===== src/rtl/oam_dma_arbiter_pkg.sv =====
// Shared constants for the OAM DMA arbiter: bus widths, fixed addresses and FSM encodings.
package oam_dma_arbiter_pkg;

  localparam int REG_WIDTH      = 8;
  localparam int ADDR_WIDTH_DEF = 16;

  localparam logic [15:0] DMA_REG_ADDR_DEF  = 16'h4014;
  localparam logic [15:0] OAM_DATA_ADDR_DEF = 16'h2004;

  localparam logic [2:0] DMA_IDLE  = 3'd0;
  localparam logic [2:0] DMA_HALT  = 3'd1;
  localparam logic [2:0] DMA_ALIGN = 3'd2;
  localparam logic [2:0] DMA_READ  = 3'd3;
  localparam logic [2:0] DMA_WRITE = 3'd4;

endpackage


===== src/rtl/oam_dma_arbiter.sv =====
// Memory bus master select: CPU pass-through when idle, 256-byte page copy to the OAM data port on trigger.
//
// state | meaning
// IDLE  | CPU owns the bus, combinational pass-through
// HALT  | CPU stalled, bus idle for one cycle
// ALIGN | extra idle cycle so every READ lands on cyc_odd=1
// READ  | fetch byte {page,idx}
// WRITE | store fetched byte to the OAM data port
module oam_dma_arbiter
  import oam_dma_arbiter_pkg::*;
#(
  parameter int               WIDTH         = REG_WIDTH,
  parameter int               ADDR_WIDTH    = ADDR_WIDTH_DEF,
  parameter logic [ADDR_WIDTH-1:0] DMA_REG_ADDR  = DMA_REG_ADDR_DEF,
  parameter logic [ADDR_WIDTH-1:0] OAM_DATA_ADDR = OAM_DATA_ADDR_DEF
) (
  input  logic                  clk,
  input  logic                  reset_n,
  input  logic [ADDR_WIDTH-1:0] cpu_addr,
  input  logic [WIDTH-1:0]      cpu_din,
  input  logic                  cpu_we,
  output logic [WIDTH-1:0]      cpu_dout,
  output logic                  cpu_rdy,
  output logic [ADDR_WIDTH-1:0] mem_addr,
  output logic [WIDTH-1:0]      mem_din,
  output logic                  mem_we,
  input  logic [WIDTH-1:0]      mem_dout,
  output logic                  dma_active
);

  logic [2:0]       state, state_nxt;
  logic [7:0]       page;
  logic [7:0]       idx;
  logic [WIDTH-1:0] data;
  logic             cyc_odd;
  logic             hit;

  assign hit = cpu_we && (cpu_addr == DMA_REG_ADDR);

  always_comb begin
    state_nxt = state;
    case (state)
      DMA_IDLE:  if (hit) state_nxt = DMA_HALT;
      DMA_HALT:  state_nxt = cyc_odd ? DMA_ALIGN : DMA_READ;
      DMA_ALIGN: state_nxt = DMA_READ;
      DMA_READ:  state_nxt = DMA_WRITE;
      DMA_WRITE: state_nxt = (idx == 8'hFF) ? DMA_IDLE : DMA_READ;
      default:   state_nxt = DMA_IDLE;
    endcase
  end

  always_ff @(posedge clk or negedge reset_n) begin
    if (!reset_n) begin
      state   <= DMA_IDLE;
      page    <= 8'h00;
      idx     <= 8'h00;
      data    <= '0;
      cyc_odd <= 1'b0;
    end else begin
      state   <= state_nxt;
      cyc_odd <= ~cyc_odd;
      case (state)
        DMA_IDLE: if (hit) begin
          page <= cpu_din[7:0];
          idx  <= 8'h00;
        end
        DMA_READ:  data <= mem_dout;
        DMA_WRITE: idx  <= idx + 8'h01;
        default: ;
      endcase
    end
  end

  // Busy states ignore every cpu_* input; only IDLE lets the CPU reach the bus.
  always_comb begin
    mem_addr = cpu_addr;
    mem_din  = cpu_din;
    mem_we   = 1'b0;
    case (state)
      DMA_IDLE:  mem_we = cpu_we & ~hit;
      DMA_READ:  mem_addr = ADDR_WIDTH'({page, idx});
      DMA_WRITE: begin
        mem_addr = OAM_DATA_ADDR;
        mem_din  = data;
        mem_we   = 1'b1;
      end
      default: ;
    endcase
  end

  assign cpu_rdy    = (state == DMA_IDLE);
  assign dma_active = (state != DMA_IDLE);
  assign cpu_dout   = mem_dout;

endmodule


===== config.mk =====
export PLATFORM = ihp-sg13g2
export DESIGN_NAME = oam_dma_arbiter
export DESIGN_NICKNAME = d
export VERILOG_FILES = /design/src/rtl/oam_dma_arbiter_pkg.sv /design/src/rtl/oam_dma_arbiter.sv
export SDC_FILE = /design/constraint.sdc
export NUM_CORES = 1
export LEC_CHECK = 0
export ABC_CLOCK_PERIOD_IN_PS = 2600
export BUFFER_PORTS_ARGS = -buffer_cell sg13g2_buf_2
export CORE_UTILIZATION = 55
export DETAILED_ROUTE_END_ITERATION = 10
export PLACE_DENSITY = 0.87
export SYNTH_ARGS = -nofsm -noshare
export SYNTH_HDL_FRONTEND = slang
export SYNTH_SLANG_ARGS = --single-unit
export TNS_END_PERCENT = 100

===== constraint.sdc =====
create_clock -name clk -period 2.6 [get_ports clk]
set_input_delay 0.65 -clock clk [delete_from_list [all_inputs] [get_ports clk]]
set_output_delay 0.65 -clock clk [all_outputs]
set_load 0.01 [all_outputs]

======== Word-level counts from Yosys, hierarchy flattened ========
Cells that the tools add are included.
storage, ports and cells
  input port bits ......................... 35
  output and inout bits ................... 35
  word-level logic and storage cells ...... 31
  flip-flop bits (word level) ............. 28
cells by class
  eq/ne operators ......................... 7
  bitwise gates (word level) .............. 3
  reductions and logical operators ........ 6
  muxes and demuxes ....................... 9
  add/subtract/negate cells ............... 1
operators by type and width
  operator              count
  $pmux 16 s2           1
  $eq 16x15->1 const B  1
  $mux 8                2
  $pmux 8 s2            1
  $pmux 3 s5            1
  $add 8x1->8 const B   1
  $eq 8x8->1 const B    1
  $eq 3x2->1 const B    2
  $reduce_and 2->1      2
  $eq 3x1->1 const B    1
  $eq 3x3->1 const B    1
  $logic_not 3->1       1
  $mux 3                1
  $reduce_bool 3->1     1
  $mux 2                1
  $ne 2x1->1 const B    1
  $not 1->1             2
  $pmux 1 s2            1
  $reduce_bool 2->1     1
  $and 1x1->1           1
  $logic_and 1x1->1     1
  $mux 1                1

======== Logic depth before layout (Yosys ltp) ========
Gate-level depths: netlist (run 1).
  word-level depth ........................ 5
  gate-level depth with buffers ........... 5
  gate-level depth less buffers ........... 4

======== Worst setup path after synthesis (run 1) ========
OpenSTA, ideal clock, no wires.
  kind .................................... input to output
  start point ............................. input port cpu_addr[13]
  end point ............................... output port mem_we
  data arrival time ....................... 1311 ps
  required time ........................... 1950 ps
  cell stages on the path ................. 4
  slack ................................... 639 ps
  path buffers ............................ 0
  cell sequence ........................... nor4_2 -> nand4_1 -> nor2_2 -> o21ai_1
on the way
  longest elaborated chain between the ends .. 5
RTL lines
  what               line                   RTL
  from (decl)        oam_dma_arbiter.sv:19  input logic [ADDR_WIDTH-1:0] cpu_addr,
  $eq 16x15->1       oam_dma_arbiter.sv:38  assign hit = cpu_we && (cpu_addr == DMA_REG_ADDR);
  $logic_and 1x1->1  oam_dma_arbiter.sv:38
  $not 1->1          oam_dma_arbiter.sv:80  DMA_IDLE: mem_we = cpu_we & ~hit;
  $and 1x1->1        oam_dma_arbiter.sv:80
  $pmux 1 s2         oam_dma_arbiter.sv:79  case (state)
  to (decl)          oam_dma_arbiter.sv:26  output logic mem_we,
Every way passes these cells.

======== Worst setup path in the final report (run 1) ========
  start point ............................. input port cpu_addr[7]
  end point ............................... output port mem_we
The elaborated chain is that of the path after synthesis.

==> results of run 1 <==
power by group through the flow:
stage | Combinational [W] | Sequential [W] | Clock, W
final | 0.000733 | 0.000808 | 0.000158
after global routing | 0.000810 | 0.000818 | 0.000177
after CTS | 0.000732 | 0.000807 | 0.000161
after detailed placement | 0.000722 | 0.000815 | 0
after global placement | 0.000711 | 0.000809 | 0
after floorplan | 0.000474 | 0.000800 | 0
routing by layer:
layer | GRT usage [%] | vias to the layer above | routed length (µm)
Metal5 | 0 | - | 0
Metal4 | 0.0400 | 0 | 283
Metal3 | 12.5 | 51 | 3050
Metal2 | 21.5 | 734 | 3700
Metal1 | - | 812 | -
layout make-up:
type	count	area share, %
Clock buffer	5	1.93
Inverter	9	1.30
Timing Repair Buffer	85	19.7
Sequential cell	28	36.4
Multi-Input combinational cell	132	40.7
cell families after synthesis:
logic type,after synthesis,share of synthesized area [%]
flip-flops,28,44.5
AND/OR/NAND/NOR,66,19.4
XOR/XNOR,1,0.471
AO/OA/AOI/OAI,37,13.4
multiplexers,28,16.5
buffers and inverters,26,5.83
flip-flops by register name, indices dropped and copies added, names as in the netlist:
| signal | flops |
|---|---|
| data | 8 |
| state | 3 |
| page | 8 |
| idx | 8 |
| cyc_odd | 1 |
worst register-to-register path, delay by kind of cell, from the launching register on:
| family | cells | stage delay [ns] |
|---|---|---|
| muxes | 1 | 0.21 |
| DFF | 1 | 0.27 |
| and+or+nand+nor | 2 | 0.33 |
| buffers and inverters | 2 | 0.49 |
per-stage QoR:
step	total power, W	util (%)	hold WS [ns]	cell area, µm²	setup slack [ns]
CTS	0.00170	70.5	0.260	3770	0.292
detailed placement	0.00154	69.1	0.245	3690	0.296
global placement	0.00152	69.1	0.237	3690	0.390
finish	0.00170	70.5	0.257	3770	0.301
floorplan	0.00127	-	0.226	3080	0.639
global route	0.00181	70.5	0.275	3770	0.168
path summary, 6_finish.rpt:
check / depth (start not counted) / to / from / slack [ns]
worst max-delay path: 6 / mem_we / cpu_addr[7] / 0.30
worst min-delay path: 1 / cyc_odd$_DFF_PN0_ / cyc_odd$_DFF_PN0_ / 0.26
worst max register to register: 5 / data[1]$_DFFE_PN0P_ / state[1]$_DFFE_PN0P_ / 1.17
worst min register to register: 1 / cyc_odd$_DFF_PN0_ / cyc_odd$_DFF_PN0_ / 0.26
max in group asynchronous: 3 / idx[6]$_DFFE_PN0P_ / reset_n / 1.42
min in group asynchronous: 1 / page[3]$_DFFE_PN0P_ / reset_n / 0.63
cells in the mapped netlist (2+ instances only):
cell type	n	area (µm²)
a21o_1	15	191
a221oi_1	2	29.0
a22oi_1	6	65.1
and2_1	16	145
buf_1	16	116
dfrbpq_1	28	1370
inv_1	9	49.0
mux2_1	28	508
nand2_1	16	116
nand2b_1	4	36.3
nand3_1	2	18.1
nand4_1	3	32.7
nor2_1	5	36.3
nor2b_1	4	36.3
nor3_1	7	63.5
nor4_1	2	21.8
o21ai_1	13	118
or2_1	2	18.1
==> reports/results.tsv, run 1 <==
stage	metric	value	unit
outcome	status	finished clean	
setup_path	Crit Path Max Fanout	7	
clock_tree	CTS max path bufs	2	
power_and_ir_drop	Clk pwr share	9.3	%
power_and_ir_drop	Leakage	122	nW
synthesis	post-synthesis sequential area ratio	44.5	%
synthesis	synthesized area	0.00308	mm²
setup_path	startpoint types	input pin	
drt	# DRC	0	
timing	max-fanout violation count	0	
cells_and_area	fin cells	259	
synthesis	synthesis-stage register bit count	28	
global_route	vias in the first global route	1690	
timing	unrepaired setup endpoints after global routing	false	
drt	drt total wl	7030	µm
min_path	worst min-delay path class	reg2reg	
cells_and_area	nets	296	
power_and_ir_drop	Max VDD drop	6650	µV
die	Initial Util	57.7	%
die	die span in x	110	µm
timing	Final period util	88.4	%
place	placed cells	254	
power_and_ir_drop	Combinational Power Share	43.1	%
setup_path	WS Path Type	in2out	
place	number of buffer cells added on primary ports	69	
timing	Final Slew Violations	0	
timing	Max Clock Freq	0.435	GHz
timing	Tmin final	2.30	ns
drt	routed vias/inst	6.17	
power_and_ir_drop	cell-internal power	0.00117	W
power_and_ir_drop	Reg power frac	47.6	%
drt	Final ANT Viol Nets	0	
timing	setup TNS	0	ns
synthesis	Synth cell types	26	
timing	Worst Skew	0.00568	ns
cells_and_area	area of the multi-input gates	0.00153	mm²
place	HPWL Detailed	5650	µm
clock_tree	clock root cell	buf_4	
setup_path	CP arrival	1.65	ns
timing	worst rel slew slack	86.8	%
setup_path	CP required	1.95	ns
clock_tree	postcts setup bufs	0	
clock_tree	CTS tree	done	
cells_and_area	most common cell after layout, fill and taps aside	buf_2	
clock_tree	worst skew pair latency	0.19	ns
clock_tree	CTS Hold Bufs	0	
setup_path	Worst Path Buf+Inv	2	
drt	via count	1597	
cells_and_area	most frequent cells in the layout	buf_2 (69), mux2_1 (28), dfrbpq_1 (28)	
synthesis	Main synth FF type	dfrbpq_1	
power_and_ir_drop	Pwr Density	451	mW/mm²
setup_path	CP top delay family	simple AND/OR/NAND/NOR gates	
global_route	Total GRT Usage	8.21	%
cells_and_area	register area	0.00137	mm²
clock_tree	clk sinks	28	
setup_path	crit-path max cell delay	0.32	ns
setup_path	CP Cell Sequence	buf_2 -> nor4_1 -> nand4_1 -> nor2_2 -> o21ai_1 -> buf_2	
synthesis	Post-Synthesis Cells	186	
drt	Iteration-0 DRC Markers	120	
synthesis	Syn Area/Cell	16.6	µm²
power_and_ir_drop	sw frac	31.0	%
global_route	global-route wire length before repair	11100	µm
setup_path	CP dominant cell by count	buf_2	
timing	worst slew pin tran	0.331	ns
die	I/O pin count	70	
flow_run	# Max-Cap Violations	0	
die	die height	110	µm
die	Tap Cells	0	
die	Core Area	0.00534	mm²
global_route	largest net degree at the start of global routing	9	
synthesis	YS warnings	1	
clock_tree	total CTS buffers	5	
clock_tree	H-Tree Depth	2	
cells_and_area	ANT cells	0	
timing	Final setup violation count	0	
setup_path	endpoint class of the critical path	output port	
setup_path	Slowest cell on crit path	nand4_1	
global_route	total grt overflow	0	
die	Site Rows	19	
place	gpl congestion	0.540	
cells_and_area	Fillers	267	
synthesis	syn_nets	221	
drt	DR WL/cell	27.2	µm
drt	Initial DRT Pass Iterations	4	
cells_and_area	Area Overhead vs Synth	22.2	%
cells_and_area	proportion of layout cells with a drive suffix above 1	29.3	%
die	die footprint	0.0121	mm²
timing	Hold Fails Final Rpt	0	
power_and_ir_drop	switching pwr	0.000526	W
clock_tree	Clock transition at path regs	0.05	ns
clock_tree	post_cts resized	0	
global_route	initial antenna violation count	0	
Power figures use the tool's default switching activity.
==> inputs of run 2 (changes only) <==
--- a/config.mk
+++ b/config.mk
@@ -10,5 +10,6 @@
 export CORE_UTILIZATION = 55
 export DETAILED_ROUTE_END_ITERATION = 10
-export PLACE_DENSITY = 0.87
+export PLACE_DENSITY = 0.84
+export SKIP_LAST_GASP = 1
 export SYNTH_ARGS = -nofsm -noshare
 export SYNTH_HDL_FRONTEND = slang
==> constraint.sdc (replaced) <==
create_clock -name clk -period 2.6 [get_ports clk]
set_input_delay 0.65 -clock clk [delete_from_list [all_inputs] [get_ports clk]]
set_output_delay 0.65 -clock clk [all_outputs]
set_load 0.005 [all_outputs]
==> reports/results.tsv, run 2 (synthesized netlist as in run 1, its figures left out) <==
stage	metric	value	unit	change
die	Tap Cells	0		unchanged
clock_tree	Clock transition at path regs	0.05	ns	about the same
power_and_ir_drop	Max VDD drop	8140	µV	was 6650 µV
setup_path	CP arrival	1.50	ns	was 1.65 ns
cells_and_area	Layout Utilization	70.4	%	was 70.5%
clock_tree	CTS Hold Bufs	0		unchanged
timing	Hold Fails Final Rpt	0		unchanged
global_route	global-route wire length before repair	10400	µm	was 11100 µm
power_and_ir_drop	Pwr Density	441	mW/mm²	was 451 mW/mm²
timing	max-fanout violation count	0		unchanged
place	gpl congestion	0.533		was 0.540
cells_and_area	final instance area	0.00376	mm²	was 0.00377 mm²
drt	# DRC	0		unchanged
drt	drt total wl	6720	µm	was 7030 µm
setup_path	startpoint types	flip-flop		was input pin
power_and_ir_drop	Leakage	124	nW	was 122 nW
place	HPWL Detailed	5470	µm	was 5650 µm
cells_and_area	Fillers	257		was 267
die	die footprint	0.0121	mm²	unchanged
drt	via count	1542		was 1597
drt	wl on Metal2	3510	µm	was 3700 µm
cells_and_area	area of the multi-input gates	0.00153	mm²	unchanged
timing	setup TNS	0	ns	unchanged
timing	Tmin final	2.15	ns	was 2.30 ns
clock_tree	CTS tree	done		unchanged
place	number of buffer cells added on primary ports	69		unchanged
cells_and_area	most common cell after layout, fill and taps aside	buf_2		unchanged
cells_and_area	nets	295		was 296
clock_tree	post_cts resized	0		unchanged
cells_and_area	most frequent cells in the layout	buf_2 (69), mux2_1 (28), dfrbpq_1 (28), nand2_1 (16), and2_1 (16)		was buf_2 (69), mux2_1 (28), dfrbpq_1 (28)
die	die span in x	110	µm	unchanged
setup_path	Crit Path Max Fanout	7		unchanged
place	area post-placement	0.00369	mm²	about the same
global_route	Total GRT Usage	7.67	%	was 8.21%
drt	WL Metal4	160	µm	was 283 µm
drt	Initial DRT Pass Iterations	4		unchanged
timing	Final Slew Violations	0		unchanged
flow_run	# Max-Cap Violations	0		unchanged
die	Site Rows	19		unchanged
clock_tree	clk sinks	28		unchanged
die	Initial Util	57.7	%	unchanged
cells_and_area	Area Overhead vs Synth	22.0	%	was 22.2%
clock_tree	CTS max path bufs	2		unchanged
cells_and_area	register area	0.00137	mm²	unchanged
setup_path	WS Path Type	reg2out		was in2out
timing	Final setup violation count	0		unchanged
outcome	status	finished clean		unchanged
clock_tree	clock root cell	buf_4		unchanged
die	Core Area	0.00534	mm²	unchanged
timing	worst rel slew slack	87.7	%	was 86.8%
cells_and_area	proportion of layout cells with a drive suffix above 1	29.5	%	was 29.3%
min_path	worst min-delay path class	reg2reg		unchanged
drt	Iteration-0 DRC Markers	133		was 120
cells_and_area	ANT cells	0		unchanged
timing	Max Clock Freq	0.465	GHz	was 0.435 GHz
clock_tree	postcts setup bufs	0		unchanged
global_route	largest net degree at the start of global routing	9		unchanged
drt	routed vias/inst	5.98		was 6.17
clock_tree	worst skew pair latency	0.20	ns	was 0.19 ns
timing	Worst Hold Slack	0.248	ns	was 0.257 ns
drt	DR WL/cell	26.0	µm	was 27.2 µm
die	die height	110	µm	unchanged
timing	unrepaired setup endpoints after global routing	false		unchanged
cells_and_area	fin cells	258		was 259
clock_tree	total CTS buffers	5		unchanged
place	placed cells	253		was 254
global_route	initial antenna violation count	0		unchanged
global_route	total grt overflow	0		unchanged
timing	worst slew pin tran	0.308	ns	was 0.331 ns
global_route	vias in the first global route	1633		was 1690
timing	Final period util	82.7	%	was 88.4%
timing	Worst Skew	0.00162	ns	was 0.00568 ns
drt	Final ANT Viol Nets	0		unchanged
setup_path	endpoint class of the critical path	output port		unchanged
cells_and_area	largest registers	data (8), idx (8), page (8)		unchanged
die	I/O pin count	70		unchanged
drt	DR WL Metal3	3040	µm	was 3050 µm
clock_tree	H-Tree Depth	2		unchanged
setup_path	CP required	1.95	ns	about the same
-- run 2: layer usage --
metal	vias to the layer above	track usage (%)	share of wire [%]
Metal1	809	-	-
Metal2	696	19.3	52
Metal4	0	0	2.4
Metal3	37	12.2	45
Metal5	-	0	0
-- run 2: cell type report --
class	instances	share of cell area [%]
multi-input combinational	132	40.7
sequential	28	36.5
timing repair buffer	84	19.5
clock buffer	5	1.93
inverter	9	1.30
-- run 2: final timing paths --
kind                                       from                  end  slack [ns]  cells after the start
max                        state[1]$_DFFE_PN0P_          mem_addr[4]        0.45                      7
min                           cyc_odd$_DFF_PN0_    cyc_odd$_DFF_PN0_        0.25                      1
max reg2reg                state[1]$_DFFE_PN0P_  data[1]$_DFFE_PN0P_        1.26                      5
min reg2reg                   cyc_odd$_DFF_PN0_    cyc_odd$_DFF_PN0_        0.25                      1
max in group asynchronous               reset_n   idx[5]$_DFFE_PN0P_        1.35                      3
min in group asynchronous               reset_n  data[6]$_DFFE_PN0P_        0.69                      1
-- run 2: power by group --
part	internal, W	total (W)	switching (W)
clock	0.0000712	0.000159	0.0000879
sequential	0.000743	0.000809	0.0000655
combinational	0.000355	0.000688	0.000333
-- run 2: worst max-delay path: stages, from the launching register on --
cell and delay (ns):
dfrbpq_1 0.26, nand2_1 0.11, nor2_1 0.23, buf_1 0.20, buf_1 0.21, and2_1 0.13, a21o_1 0.07, buf_2 0.08
-- run 2: through the flow --
step | worst slack [ns] | power [W]
global placement | 0.525 | 0.00149
CTS | 0.435 | 0.00166
floorplan | 0.664 | 0.00125
detailed placement | 0.480 | 0.00150
finish | 0.451 | 0.00166
global route | 0.307 | 0.00176
==> inputs of run 3 (changes only) <==
Settings changed: ABC_CLOCK_PERIOD_IN_PS 2600 to 1900, CORE_UTILIZATION 55 to 46, PLACE_DENSITY 0.84 to 0.75.
Clock period 2.6 ns to 1.9 ns, I/O delays scaled along.
==> reports/results.tsv, run 3 (synthesized netlist as in run 1, its figures left out) <==
stage	metric	value	unit	change
clock_tree	total CTS buffers	5		unchanged
drt	via count	1500		was 1542
clock_tree	CTS max path bufs	2		unchanged
timing	worst rel slew slack	90.5	%	was 87.7%
place	placed cells	258		was 253
cells_and_area	fin cells	263		was 258
clock_tree	clock root cell	buf_4		unchanged
cells_and_area	largest registers	data (8), idx (8), page (8)		unchanged
cells_and_area	area of the multi-input gates	0.00153	mm²	unchanged
cells_and_area	nets	300		was 295
timing	setup TNS	0	ns	unchanged
drt	Initial DRT Pass Iterations	4		unchanged
timing	Worst Skew	0.00163	ns	was 0.00162 ns
timing	max-fanout violation count	0		unchanged
power_and_ir_drop	switching pwr	0.000660	W	was 0.000487 W
flow_run	# Max-Cap Violations	0		unchanged
global_route	total grt overflow	0		unchanged
timing	Final setup violation count	0		unchanged
setup_path	Crit Path Max Fanout	7		unchanged
cells_and_area	register area	0.00137	mm²	unchanged
global_route	vias in the first global route	1615		was 1633
power_and_ir_drop	Max VDD drop	5230	µV	was 8140 µV
clock_tree	postcts setup bufs	0		unchanged
drt	routed vias/inst	5.70		was 5.98
cells_and_area	most common cell after layout, fill and taps aside	buf_2		unchanged
power_and_ir_drop	sw frac	29.1	%	was 29.4%
power_and_ir_drop	Clk pwr share	9.5	%	was 9.6%
min_path	worst min-delay path class	reg2reg		unchanged
die	die height	117	µm	was 110 µm
power_and_ir_drop	cell-internal power	0.00160	W	was 0.00117 W
die	I/O pin count	70		unchanged
global_route	Total GRT Usage	6.66	%	was 7.67%
cells_and_area	Area Overhead vs Synth	23.1	%	was 22.0%
drt	Final ANT Viol Nets	0		unchanged
die	die span in x	117	µm	was 110 µm
drt	# DRC	0		unchanged
clock_tree	CTS Hold Bufs	0		unchanged
drt	Iteration-0 DRC Markers	85		was 133
setup_path	CP required	1.42	ns	was 1.95 ns
timing	Worst Hold Slack	0.263	ns	was 0.248 ns
place	HPWL Detailed	5420	µm	was 5470 µm
drt	DR WL/cell	24.7	µm	was 26.0 µm
outcome	status	finished clean		unchanged
clock_tree	CTS tree	done		unchanged
cells_and_area	ANT cells	0		unchanged
clock_tree	worst skew pair latency	0.19	ns	was 0.20 ns
die	Site Rows	21		was 19
die	Tap Cells	0		unchanged
clock_tree	clk sinks	28		unchanged
timing	Final Slew Violations	0		unchanged
power_and_ir_drop	Pwr Density	596	mW/mm²	was 441 mW/mm²
clock_tree	H-Tree Depth	2		unchanged
setup_path	startpoint types	flip-flop		unchanged
setup_path	CP Cell Sequence	nor2_1 -> nand2_1 -> buf_1 -> buf_1 -> mux2_1 -> buf_2		was nand2_1 -> nor2_1 -> buf_1 -> buf_1 -> and2_1 -> a21o_1 -> buf_2
drt	drt total wl	6510	µm	was 6720 µm
timing	Final period util	94.6	%	
setup_path	flop2flop setup slack	0.66	ns	was 1.26 ns
setup_path	WS Path Type	reg2out		unchanged
die	die footprint	0.0137	mm²	was 0.0121 mm²
clock_tree	Clock transition at path regs	0.05	ns	about the same
timing	Max Clock Freq	0.556	GHz	
timing	worst slew pin tran	0.238	ns	was 0.308 ns
setup_path	crit-path max cell delay	0.27	ns	was 0.26 ns
clock_tree	post_cts resized	0		unchanged
cells_and_area	proportion of layout cells with a drive suffix above 1	28.9	%	was 29.5%
timing	unrepaired setup endpoints after global routing	true		was false
power_and_ir_drop	Combinational Power Share	41.5	%	was 41.6%
place	area post-placement	0.00372	mm²	was 0.00369 mm²
setup_path	endpoint class of the critical path	output port		unchanged
power_and_ir_drop	Reg power frac	49.0	%	was 48.8%
place	number of buffer cells added on primary ports	69		unchanged
setup_path	CP arrival	1.32	ns	was 1.50 ns
power_and_ir_drop	Leakage	188	nW	was 124 nW
cells_and_area	most frequent cells in the layout	buf_2 (69), mux2_1 (28), dfrbpq_1 (28), buf_1 (20)		was buf_2 (69), mux2_1 (28), dfrbpq_1 (28), nand2_1 (16), and2_1 (16)
cells_and_area	Layout Utilization	58.6	%	was 70.4%
timing	Tmin final	1.80	ns	
place	gpl congestion	0.547		was 0.533
cells_and_area	Fillers	356		was 257
global_route	initial antenna violation count	0		unchanged
global_route	largest net degree at the start of global routing	9		unchanged
setup_path	Slowest cell on crit path	dfrbpq_1		unchanged
die	Core Area	0.00648	mm²	was 0.00534 mm²
setup_path	CP dominant cell by count	buf_1		unchanged
timing	Hold Fails Final Rpt	0		unchanged
global_route	global-route wire length before repair	10300	µm	was 10400 µm
cells_and_area	final instance area	0.00380	mm²	was 0.00376 mm²
die	Initial Util	47.6	%	was 57.7%
run 3: cell count changes in the layout (fill, tap and decap cells not counted):
cell / before / now
buf_1: 15 / 20
run 3: final timing paths:
path / startpoint / cells after the start / to
max: state[1]$_DFFE_PN0P_ / 6 / mem_din[6]
min: cyc_odd$_DFF_PN0_ / 1 / cyc_odd$_DFF_PN0_
max reg2reg: state[1]$_DFFE_PN0P_ / 6 / state[0]$_DFFE_PN0P_
min reg2reg: cyc_odd$_DFF_PN0_ / 1 / cyc_odd$_DFF_PN0_
max in group asynchronous: reset_n / 2 / data[1]$_DFFE_PN0P_
min in group asynchronous: reset_n / 1 / data[6]$_DFFE_PN0P_
run 3: routing by layer:
metal   track usage (%)  wire [µm]  part of all wire, %
Metal5                0          0                    0
Metal4           0.0695         35                 0.54
Metal3             10.7       3030                   47
Metal2             16.6       3440                   53
run 3: power by group through the flow:
stage / clock network (W) / logic, W / registers (W)
2_1_floorplan: 0 / 0.000609 / 0.00110
5_1_grt: 0.000237 / 0.00105 / 0.00112
4_1_cts: 0.000220 / 0.000946 / 0.00111
6_report: 0.000216 / 0.000939 / 0.00111
3_3_place_gp: 0 / 0.000927 / 0.00111
3_5_place_dp: 0 / 0.000941 / 0.00112
run 3: worst max-delay path: cells and delay by family, from the launching register on:
family	cells	cell delay [ns]
flops	1	0.27
mux	1	0.20
simple gates	2	0.19
buf+inv	3	0.47
run 3: cell type report:
| type | instances | area share (%) |
|---|---|---|
| Inverter | 9 | 1.29 |
| Multi-Input combinational cell | 132 | 40.3 |
| Timing Repair Buffer | 89 | 20.3 |
| Clock buffer | 5 | 1.91 |
| Sequential cell | 28 | 36.1 |
run 3: per-stage QoR:
step,power [W],setup slack [ns]
5_1_grt,0.00241,-0.00393
3_5_place_dp,0.00206,0.212
2_1_floorplan,0.00170,0.314
4_1_cts,0.00228,0.107
3_3_place_gp,0.00204,0.267
6_report,0.00226,0.102
